--- config.mk ---
export PLATFORM = asap7
export DESIGN_NAME = id_ex_stage
export DESIGN_NICKNAME = d
export VERILOG_FILES = /design/src/rtl/mips_pkg.sv /design/src/rtl/hazard_detect.sv /design/src/rtl/id_ex_stage.sv
export SDC_FILE = /design/constraint.sdc
export NUM_CORES = 1
export LEC_CHECK = 0
export BUFFER_PORTS_ARGS = -buffer_cell BUFx3_ASAP7_75t_R
export CAP_MARGIN = 25
export CORE_MARGIN = 0.75
export CORE_UTILIZATION = 53
export CORNER = BC
export DETAILED_ROUTE_END_ITERATION = 16
export GPL_TIMING_DRIVEN = 1
export HOLD_SLACK_MARGIN = 10.0
export PLACE_DENSITY = 0.87
export SYNTH_ARGS = -nofsm -noshare
export SYNTH_HDL_FRONTEND = slang
export SYNTH_SLANG_ARGS = --single-unit
--- constraint.sdc ---
# times in ps, capacitances in fF
create_clock -name clk -period 640 [get_ports clk]
set_input_delay 128 -clock clk [delete_from_list [all_inputs] [get_ports clk]]
set_output_delay 128 -clock clk [all_outputs]
set_load 5 [all_outputs]
--- src/rtl/mips_pkg.sv ---
// Shared widths and control-bundle bit positions for the MIPS pipeline slice.
package mips_pkg;

  localparam int DATA_W = 32;
  localparam int REG_AW = 5;
  localparam int CTRL_W = 8;

  localparam int REGWRITE = 0;
  localparam int MEMREAD  = 1;
  localparam int MEMWRITE = 2;
  localparam int MEMTOREG = 3;
  localparam int ALUSRC   = 4;
  localparam int REGDST   = 5;
  localparam int BRANCH   = 6;
  localparam int JUMP     = 7;

endpackage

--- src/rtl/hazard_detect.sv ---
// Combinational load-use hazard check between the decode slot and the load sitting in execute.
module hazard_detect #(
  parameter int REG_AW = mips_pkg::REG_AW
) (
  input  logic              ex_valid_i,
  input  logic              ex_memread_i,
  input  logic [REG_AW-1:0] ex_rt_i,
  input  logic              id_valid_i,
  input  logic [REG_AW-1:0] id_rs_i,
  input  logic [REG_AW-1:0] id_rt_i,
  input  logic              id_rs_used_i,
  input  logic              id_rt_used_i,
  output logic              hazard_o
);

  logic rs_match;
  logic rt_match;

  assign rs_match = id_rs_used_i && (id_rs_i == ex_rt_i);
  assign rt_match = id_rt_used_i && (id_rt_i == ex_rt_i);

  // $zero is never a real dependency, and an empty decode slot cannot stall anything.
  assign hazard_o = ex_valid_i && ex_memread_i && (ex_rt_i != '0) && id_valid_i &&
                    (rs_match || rt_match);

endmodule

--- src/rtl/id_ex_stage.sv ---
// ID/EX pipeline register with load-use bubble insertion, flush, stall and a bubble counter.
// Optional write-back bypass into the captured operands: define ID_EX_WB_BYPASS_EN.
module id_ex_stage #(
  parameter int DATA_W = mips_pkg::DATA_W,
  parameter int REG_AW = mips_pkg::REG_AW,
  parameter int CTRL_W = mips_pkg::CTRL_W
) (
  input  logic              clk,
  input  logic              rst_n,
  input  logic              id_valid,
  input  logic [DATA_W-1:0] id_pc,
  input  logic [REG_AW-1:0] id_rs,
  input  logic [REG_AW-1:0] id_rt,
  input  logic [REG_AW-1:0] id_rd,
  input  logic              id_rs_used,
  input  logic              id_rt_used,
  input  logic [DATA_W-1:0] id_imm,
  input  logic [DATA_W-1:0] id_rd1,
  input  logic [DATA_W-1:0] id_rd2,
  input  logic [CTRL_W-1:0] id_ctrl,
  input  logic              wb_regwrite,
  input  logic [REG_AW-1:0] wb_reg,
  input  logic [DATA_W-1:0] wb_data,
  input  logic              flush,
  input  logic              ex_stall,
  output logic              ex_valid,
  output logic [DATA_W-1:0] ex_pc,
  output logic [REG_AW-1:0] ex_rs,
  output logic [REG_AW-1:0] ex_rt,
  output logic [REG_AW-1:0] ex_rd,
  output logic [DATA_W-1:0] ex_imm,
  output logic [DATA_W-1:0] ex_rd1,
  output logic [DATA_W-1:0] ex_rd2,
  output logic [CTRL_W-1:0] ex_ctrl,
  output logic              id_hold,
  output logic [15:0]       bubble_cnt
);
  import mips_pkg::*;

  function automatic logic [15:0] sat_inc16(input logic [15:0] v);
    return (v == 16'hFFFF) ? v : v + 16'd1;
  endfunction

  logic              valid_q, valid_d;
  logic [DATA_W-1:0] pc_q, pc_d, imm_q, imm_d, rd1_q, rd1_d, rd2_q, rd2_d;
  logic [REG_AW-1:0] rs_q, rs_d, rt_q, rt_d, rd_q, rd_d;
  logic [CTRL_W-1:0] ctrl_q, ctrl_d;
  logic [15:0]       cnt_q, cnt_d;
  logic              hazard;
  logic [DATA_W-1:0] opnd1, opnd2;

  hazard_detect #(.REG_AW(REG_AW)) u_hazard (
    .ex_valid_i   (valid_q),
    .ex_memread_i (ctrl_q[MEMREAD]),
    .ex_rt_i      (rt_q),
    .id_valid_i   (id_valid),
    .id_rs_i      (id_rs),
    .id_rt_i      (id_rt),
    .id_rs_used_i (id_rs_used),
    .id_rt_used_i (id_rt_used),
    .hazard_o     (hazard)
  );

`ifdef ID_EX_WB_BYPASS_EN
  // The register file is written this same cycle, so its read ports still show the old value.
  assign opnd1 = (wb_regwrite && (wb_reg != '0) && (wb_reg == id_rs)) ? wb_data : id_rd1;
  assign opnd2 = (wb_regwrite && (wb_reg != '0) && (wb_reg == id_rt)) ? wb_data : id_rd2;
`else
  logic unused_wb;
  assign unused_wb = ^{wb_regwrite, wb_reg, wb_data};
  assign opnd1     = id_rd1;
  assign opnd2     = id_rd2;
`endif

  assign id_hold = !flush && (hazard || ex_stall);

  always_comb begin
    valid_d = valid_q;
    pc_d    = pc_q;
    rs_d    = rs_q;
    rt_d    = rt_q;
    rd_d    = rd_q;
    imm_d   = imm_q;
    rd1_d   = rd1_q;
    rd2_d   = rd2_q;
    ctrl_d  = ctrl_q;
    cnt_d   = cnt_q;
    if (flush) begin
      valid_d = 1'b0;
      ctrl_d  = '0;
    end else if (!ex_stall) begin
      if (hazard) begin
        valid_d = 1'b0;
        ctrl_d  = '0;
        cnt_d   = sat_inc16(cnt_q);
      end else begin
        valid_d = id_valid;
        pc_d    = id_pc;
        rs_d    = id_rs;
        rt_d    = id_rt;
        rd_d    = id_rd;
        imm_d   = id_imm;
        rd1_d   = opnd1;
        rd2_d   = opnd2;
        ctrl_d  = id_ctrl;
      end
    end
  end

  always_ff @(posedge clk or negedge rst_n) begin
    if (!rst_n) begin
      valid_q <= 1'b0;
      pc_q    <= '0;
      rs_q    <= '0;
      rt_q    <= '0;
      rd_q    <= '0;
      imm_q   <= '0;
      rd1_q   <= '0;
      rd2_q   <= '0;
      ctrl_q  <= '0;
      cnt_q   <= '0;
    end else begin
      valid_q <= valid_d;
      pc_q    <= pc_d;
      rs_q    <= rs_d;
      rt_q    <= rt_d;
      rd_q    <= rd_d;
      imm_q   <= imm_d;
      rd1_q   <= rd1_d;
      rd2_q   <= rd2_d;
      ctrl_q  <= ctrl_d;
      cnt_q   <= cnt_d;
    end
  end

  assign ex_valid   = valid_q;
  assign ex_pc      = pc_q;
  assign ex_rs      = rs_q;
  assign ex_rt      = rt_q;
  assign ex_rd      = rd_q;
  assign ex_imm     = imm_q;
  assign ex_rd1     = rd1_q;
  assign ex_rd2     = rd2_q;
  assign ex_ctrl    = ctrl_q;
  assign bubble_cnt = cnt_q;

endmodule

==> results by group, run 1 <==
Clock network
  – Latest clock arrival within the worst-skew pair: approximately 62 ps
  – CTS buffer count: 17
  – CTS tree: done
  – CTS clk-pin slew, worst paths: 14 ps
  – Root buffer cell: BUFx4
  – Clock buffer depth: 2
  – Post-CTS Setup Bufs: 0
  – H-tree level count: 4
  – CTS Hold Bufs: 0
  – # resized after CTS: 0
  – Clk sinks: 168

Timing
  – Final Max Tran Viols: 0
  – Endpoints failing setup: 0
  – Slew @ Worst Pin: 202 ps
  – Fin crit share: a little over three fifths
  – Post-layout min period: approximately 400 ps
  – RSZ-0062 raised after global routing: false
  – Clock skew: 4.17 ps
  – Fmax: 2500 MHz
  – Setup TNS: 0 ps
  – Max-slew headroom: 36.8%
  – Fin. Hold Viols: 0

Yosys
  – Count of cell types in the netlist: 31
  – Post-synthesis sequential area ratio: 58.2%
  – Syn avg cell area: approximately 0.15 sq um
  – Flops & latches, synth: about 170
  – Mapped Cells: 742
  – Mapped Area: 109 sq um
  – Synthesis Warnings: 1

Detailed routing
  – DRT antenna net count: 0
  – Initial detailed-routing violation count: 230
  – DRT Pass-1 Iters: 4
  – Vias per inst: 6.03
  – Avg WL per Cell: 1.86 um
  – Drt total wl: 2500 um
  – Vias after detailed routing: roughly 8100
  – Drt drc: 0

Setup path
  – CP top delay family: simple AND/OR/NAND/NOR gates
  – Worst R2R Setup Slack: 293 ps
  – Worst EP arrival: 272 ps
  – Reg2Reg Depth: 7
  – CP Cell Sequence: BUFx3 -> XOR2x2 -> AND4x1 -> AOI22x1 -> OR2x2 -> AOI21x1 -> BUFx3
  – R2r startpoint: ex_rt[1]
  – WS Path Type: primary input to output port
  – Buf+Inv Stages, Crit Path: 2
  – Worst-path maximum fanout: 12
  – Max incr delay on CP: roughly 32 ps
  – Critical Path End Type: output port
  – CP required: 512 ps
  – Worst R2R End: ex_pc[20]
  – Startpoint Class: primary input
  – Worst-path cell with the longest stage delay: OR2x2
  – Top cell by count, worst path: BUFx3

Floorplan
  – Core Footprint: 206 sq um
  – Io pins: 365
  – Initial core utilization: 53.3%
  – # rows: 53
  – Die H: 15.9 um
  – Die width: ~16 um
  – Die footprint: between 200 and 300 sq um

Finish
  – N_diodes: 0
  – Final instance area: 153 sq um
  – Layout area overhead: 39.4%
  – Final core utilization: 74.3%
  – Fraction of layout cells with a size suffix above 1: 47.7%
  – Fin nets: approximately 1400
  – Post-route insts no fill: approximately 1300

Power
  – Leakage: just under 80 nW
  – Peak VDD IR: 2.40 mV
  – Power Density: 6980 nW/um^2

Worst hold path
  – Hold Startpoint: bubble_cnt[15]
  – Hold Crit Endpoint: bubble_cnt[15]
  – HP Class: flip-flop to flip-flop
  – Hold path cells: 1

Run status
  – Status: finished clean

Placed design
  – Post-placement cell area: approximately 150 sq um
  – Port Buf Inserts: 326
  – GPL Wtd Cong: 0.565
  – DP Cell Count: 1311
  – Post-DP HPWL: 1870 um

Global route
  – Largest net degree at the start of global routing: 144
  – First-pass GRT wire length: 3890 um
  – GRT Resource Usage Total: 12.2%
  – Number of global-route vias before repair: 7907
  – GR Overflow Total: 0

Run
  – Max cap viols: 0
-- power by group --
| part | switching, mW | internal, mW | total [mW] |
|---|---|---|---|
| sequential | 0.0154 | 0.363 | 0.379 |
| combinational | 0.177 | 0.165 | 0.343 |
| clock | 0.168 | 0.177 | 0.345 |
-- cells by family after synthesis --
family                    Yosys count  share of synthesized area (%)
DFF                               168                           58.2
xor gates and xnor gates           19                           2.86
other                               1                         0.0399
AOI/OAI and AO/OA                 162                           14.4
and+or+nand+nor                   184                           15.0
buffers and inverters             208                           9.57
-- flip-flops by register name, summed over array words and instances, names as in the netlist --
name / flops
ex_ctrl: 8
ex_pc: 32
ex_imm: 32
ex_rd1: 32
ex_rt: 5
ex_rs: 5
ex_valid: 1
ex_rd2: 32
ex_rd: 5
bubble_cnt: 16
-- layout make-up --
cell class | count | area (sq um)
tie cells | 168 | 7.35
clock inverters | 12 | 2.11
inverters | 174 | 7.61
clock buffers | 20 | 3.75
repair buffers | 332 | 29.8
well taps | 106 | 3.09
multi-input cells | 365 | 35.3
fillers | 965 | 52.9
flip-flops and latches | 168 | 63.7
-- worst max-delay path by stage --
stage | from | slack [ps] | end | cells past startpoint
final | id_rs[3] | 240 | id_hold | 7
after global routing | id_rs[3] | 237 | id_hold | 7
after CTS | id_rs[3] | 242 | id_hold | 7
after detailed placement | id_rs[3] | 226 | ex_pc[3] | 8
after global placement | id_rs[3] | 227 | ex_rd2[21] | 8
after floorplan | id_rt[0] | 259 | id_hold | 6
-- metrics by stage --
| stage | hold slack (ps) | setup slack [ps] | total power [mW] |
|---|---|---|---|
| 2_1_floorplan | 37.9 | 259 | 0.605 |
| 3_3_place_gp | 39.3 | 227 | 0.722 |
| 3_5_place_dp | 39.8 | 226 | 0.726 |
| 4_1_cts | 40.0 | 242 | 1.07 |
| 5_1_grt | 41.4 | 237 | 1.10 |
| 6_report | 40.1 | 240 | 1.07 |
-- cells in the final DEF, fill, tap and decap left out, types with 6 or more instances in the layout --
cell type,n
AND2x2,145
AND3x1,7
AO21x1,82
AO21x2,60
AO32x1,9
BUFx10,16
BUFx3,328
DFFASRHQNx1,168
INVx1,174
INVx5,6
NOR2x1,7
OR3x1,9
TIEHIx1,168
XNOR2x2,7
XOR2x2,6
-- synthesized netlist by cell type --
cell | number | area (sq um)
TIEHIx1 | 1 | 0.0437
AND2x4 | 1 | 0.146
AND2x2 | 145 | 12.7
OA21x2 | 4 | 0.408
OR4x1 | 2 | 0.204
AO21x2 | 60 | 6.12
XNOR2x1 | 3 | 0.525
DFFASRHQNx1 | 168 | 63.7
INVx1 | 174 | 7.61
XOR2x1 | 3 | 0.525
AO31x2 | 1 | 0.233
OR5x1 | 3 | 0.350
AND5x1 | 2 | 0.233
NOR2x1 | 7 | 0.612
NOR3x1 | 1 | 0.160
OAI21x1 | 2 | 0.233
BUFx6f | 2 | 0.292
BUFx4f | 1 | 0.117
AO21x1 | 82 | 7.17
AOI22x1 | 1 | 0.146
AOI21x1 | 3 | 0.350
BUFx3 | 14 | 1.22
AND3x1 | 7 | 0.612
AO32x1 | 9 | 1.05
NAND2x1 | 2 | 0.175
XOR2x2 | 6 | 0.962
AND4x1 | 2 | 0.204
XNOR2x2 | 7 | 1.12
OR2x2 | 3 | 0.262
OR3x1 | 9 | 0.787
BUFx2 | 17 | 1.24
-- metal layers --
layer / part of all wire, % / vias up / track usage, % / wire length [um]
M2: 31 / 4269 / 26.9 / 788
M4: 16 / 174 / 5.69 / 404
M5: 6.6 / 0 / 5.04 / 166
M3: 46 / 621 / 23.2 / 1140
M6: 0 / 0 / 0 / 0
M7: 0 / - / 0 / 0
M1: - / 3041 / - / -
Note: power is estimated with default switching activity, not from simulation.
==> run 2, diff against run 1 <==
--- a/config.mk
+++ b/config.mk
@@ -5,15 +5,16 @@
 export SDC_FILE = /design/constraint.sdc
 export NUM_CORES = 1
 export LEC_CHECK = 0
+export ABC_AREA = 1
 export BUFFER_PORTS_ARGS = -buffer_cell BUFx3_ASAP7_75t_R
 export CAP_MARGIN = 25
 export CORE_MARGIN = 0.75
-export CORE_UTILIZATION = 53
+export CORE_UTILIZATION = 47
 export CORNER = BC
 export DETAILED_ROUTE_END_ITERATION = 16
 export GPL_TIMING_DRIVEN = 1
 export HOLD_SLACK_MARGIN = 10.0
-export PLACE_DENSITY = 0.87
+export PLACE_DENSITY = 0.79
 export SYNTH_ARGS = -nofsm -noshare
 export SYNTH_HDL_FRONTEND = slang
 export SYNTH_SLANG_ARGS = --single-unit
==> constraint.sdc (replaced) <==
# times in ps, capacitances in fF
create_clock -name clk -period 360 [get_ports clk]
set_input_delay 72 -clock clk [delete_from_list [all_inputs] [get_ports clk]]
set_output_delay 72 -clock clk [all_outputs]
set_load 5 [all_outputs]
==> run 2 against run 1 <==
Compared with the run above:
- non-clock buffer count up 17
- area after synthesis up 18%
- first-iteration DRC count down 27%
- clock power up 70%
- sequential power up 100%
- hold slack worse by 23 ps
- core utilization down 12 points
- sequential share of layout area down 4.1 points
- power up 79%
- critical path depth unchanged
- synthesized cell count up 9.2%
- critical path type is now flip-flop to output port
==> results by group, run 2 <==
Run status
  – Status: finished clean (unchanged)

Yosys
  – Mapped Area: 129 sq um (was 109 sq um)
  – Syn avg cell area: 0.159 sq um (was 0.148 sq um)
  – Top cells by area, synth: DFFASRHQNx1, AOI21x1, NOR2x2, INVx1, NOR2x1 (was DFFASRHQNx1, AND2x2, INVx1, AO21x1, AO21x2)
  – Largest area contributor in the synthesized netlist: DFFASRHQNx1 (unchanged)
  – Synth top area share: 49.4% (was 58.2%)
  – Synth Flop Type: DFFASRHQNx1 (unchanged)
  – Flops & latches, synth: 168 (unchanged)
  – Post-synthesis sequential area ratio: 49.4% (was 58.2%)
  – Mapped Cells: 810 (was 742)
  – Top-count cell post-synth: INVx1 (unchanged)
  – Synthesis Warnings: 1 (unchanged)
  – Synth top cells by count: INVx1, DFFASRHQNx1, AOI21x1, NOR2x2, NOR2x1 (was INVx1, DFFASRHQNx1, AND2x2, AO21x1, AO21x2)
  – Count of cell types in the netlist: 28 (was 31)
  – Async SR Flop Fraction: 100% (unchanged)

Worst hold path
  – Hold path cells: 3 (was 1)
  – Hold Crit Endpoint: ex_imm[31] (was bubble_cnt[15])
  – Hold Startpoint: id_imm[31] (was bubble_cnt[15])
  – HP Class: primary input to flip-flop (was flip-flop to flip-flop)

Setup path
  – Reg2Reg Depth: 11 (was 7)
  – CP top delay family: flip-flops (was simple AND/OR/NAND/NOR gates)
  – Startpoint Class: flip-flop (was primary input)
  – Worst R2R Setup Slack: 80 ps (was 293 ps)
  – Worst-path cell with the longest stage delay: DFFASRHQNx1 (was OR2x2)
  – Max incr delay on CP: 67 ps (was 32 ps)
  – Worst R2R End: ex_imm[30] (was ex_pc[20])
  – Worst EP arrival: 244 ps (was 272 ps)
  – CP required: 288 ps (was 512 ps)
  – Critical Path End Type: output port (unchanged)
  – Top cell by count, worst path: OAI21x1 (was BUFx3)
  – WS Path Type: flip-flop to output port (was primary input to output port)
  – CP Cell Sequence: XNOR2x1 -> INVx2 -> NAND3x1 -> NOR2x1 -> OAI21x1 -> OAI21x1 -> BUFx3 (was BUFx3 -> XOR2x2 -> AND4x1 -> AOI22x1 -> OR2x2 -> AOI21x1 -> BUFx3)
  – R2r startpoint: ex_rt[1] (unchanged)
  – Buf+Inv Stages, Crit Path: 2 (unchanged)
  – Worst-path maximum fanout: 6 (was 12)

Timing
  – Slew @ Worst Pin: 134 ps (was 202 ps)
  – Clock skew: 5.90 ps (was 4.17 ps)
  – Post-layout min period: 316 ps
  – Fin. Hold Viols: 0 (unchanged)
  – Fmax: 3160 MHz
  – RSZ-0062 raised after global routing: false (unchanged)
  – WHS: 16.7 ps (was 40.1 ps)
  – Max-slew headroom: 58.1% (was 36.8%)
  – Setup TNS: 0 ps (unchanged)
  – Final Max Tran Viols: 0 (unchanged)
  – Fin crit share: 87.8%
  – Endpoints failing setup: 0 (unchanged)

Clock network
  – Latest clock arrival within the worst-skew pair: 64 ps (was 62 ps)
  – Clk sinks: 168 (unchanged)
  – CTS tree: done (unchanged)
  – Post-CTS Setup Bufs: 0 (unchanged)
  – Root buffer cell: BUFx4 (unchanged)
  – # resized after CTS: 0 (unchanged)
  – Clock buffer depth: 2 (unchanged)
  – CTS buffer count: 17 (unchanged)
  – H-tree level count: 4 (unchanged)
  – CTS clk-pin slew, worst paths: 17 ps (was 14 ps)
  – CTS Hold Bufs: 1 (was 0)

Floorplan
  – # rows: 61 (was 53)
  – Core Footprint: 272 sq um (was 206 sq um)
  – Initial core utilization: 47.4% (was 53.3%)
  – Die footprint: 326 sq um (was 252 sq um)
  – Io pins: 365 (unchanged)
  – Die H: 18.1 um (was 15.9 um)
  – Die width: 18.1 um (was 15.9 um)

Finish
  – Commonest cells after routing, fill and taps aside: BUFx3, INVx1, DFFASRHQNx1, TIEHIx1, AOI21x1 (was BUFx3, INVx1, DFFASRHQNx1, TIEHIx1, AND2x2)
  – Layout area overhead: 31.5% (was 39.4%)
  – N_diodes: 0 (unchanged)
  – Commonest non-fill, non-tap cell in the layout: BUFx3 (unchanged)
  – Fin nets: 1501 (was 1422)
  – Fraction of layout cells with a size suffix above 1: 39.1% (was 47.7%)

Detailed routing
  – Vias after detailed routing: 8478 (was 8105)
  – Initial detailed-routing violation count: 167 (was 230)
  – Drt total wl: 2510 um (was 2500 um)
  – DRT Pass-1 Iters: 2 (was 4)
  – DRT antenna net count: 0 (unchanged)
  – M3 wire len: 1190 um (was 1140 um)
  – Wire length on M2: 834 um (was 788 um)
  – Drt drc: 0 (unchanged)
  – Vias per inst: 5.90 (was 6.03)
  – Top Layer Used: M5 (unchanged)
  – DR WL M4: 336 um (was 404 um)
  – Avg WL per Cell: 1.75 um (was 1.86 um)

Run
  – Max cap viols: 0 (unchanged)

Power
  – Peak VDD IR: 6.89 mV (was 2.40 mV)
  – Power Density: 11200 nW/um^2 (was 6980 nW/um^2)
  – Leakage: 84.7 nW (was 79.3 nW)

Global route
  – GR Overflow Total: 0 (unchanged)
  – Number of global-route vias before repair: 8085 (was 7907)
  – First-pass GRT wire length: 4000 um (was 3890 um)
  – Largest net degree at the start of global routing: 58 (was 144)
  – GRT Resource Usage Total: 9.54% (was 12.2%)

Placed design
  – GPL Wtd Cong: 0.548 (was 0.565)
  – Port Buf Inserts: 326 (unchanged)
  – Post-DP HPWL: 2090 um (was 1870 um)
run 2: worst max-delay path by stage:
stage	end	cells past startpoint	from	slack, ps
4_1_cts	id_hold	6	ex_rt[1]	41
2_1_floorplan	id_hold	5	id_rt[2]	133
6_report	id_hold	7	ex_rt[4]	44
3_5_place_dp	ex_rd2[3]	10	id_rs[2]	74
5_1_grt	id_hold	6	ex_rt[1]	33
3_3_place_gp	ex_rd2[8]	10	id_rs[2]	75
run 2: stage by stage:
stage	area [sq um]	setup slack, ps	std cells	utilization [%]	total power, mW
floorplan	136	133	977	-	1.12
global placement	164	74.8	1406	60.4	1.33
detailed placement	165	73.8	1407	60.6	1.34
CTS	170	40.8	1436	62.3	1.92
global route	170	33.2	1436	62.3	1.96
finish	170	44.0	1436	62.3	1.91
run 2: area by class of cell:
type	count	area, sq um
clock buffers	21	4.08
clock inverters	7	0.554
fillers	1317	103
inverters	189	8.44
multi-input cells	412	50.6
flip-flops and latches	168	63.7
well taps	122	3.56
tie cells	168	7.35
repair buffers	349	31.2
run 2: logic make-up (layout without fill, tap and decap cells):
logic type	after synthesis	in the layout	share of synthesized area, %
other cells	1	168	0.0339
flops	168	168	49.4
compound gates	193	193	17.6
simple gates	199	199	19.1
buf+inv	229	566	11.3
xor+xnor	20	20	2.53
run 2: power breakdown:
group / internal, mW / total [mW] / switching [mW]
Combinational: 0.229 / 0.562 / 0.333
Sequential: 0.686 / 0.758 / 0.0712
Clock: 0.325 / 0.586 / 0.261
run 2: metal layers:
metal / vias up / track usage [%]
M6: 0 / 0
M4: 196 / 4.49
M5: 0 / 3.58
M2: 4469 / 21.1
M3: 573 / 18.3
M1: 3240 / -
M7: - / 0
run 2: worst min-delay path: cells and delay by family:
family / cells / cell delay, ps
and+or+nand+nor: 1 / 7
buffers and inverters: 1 / 10
AOI/OAI and AO/OA: 1 / 5
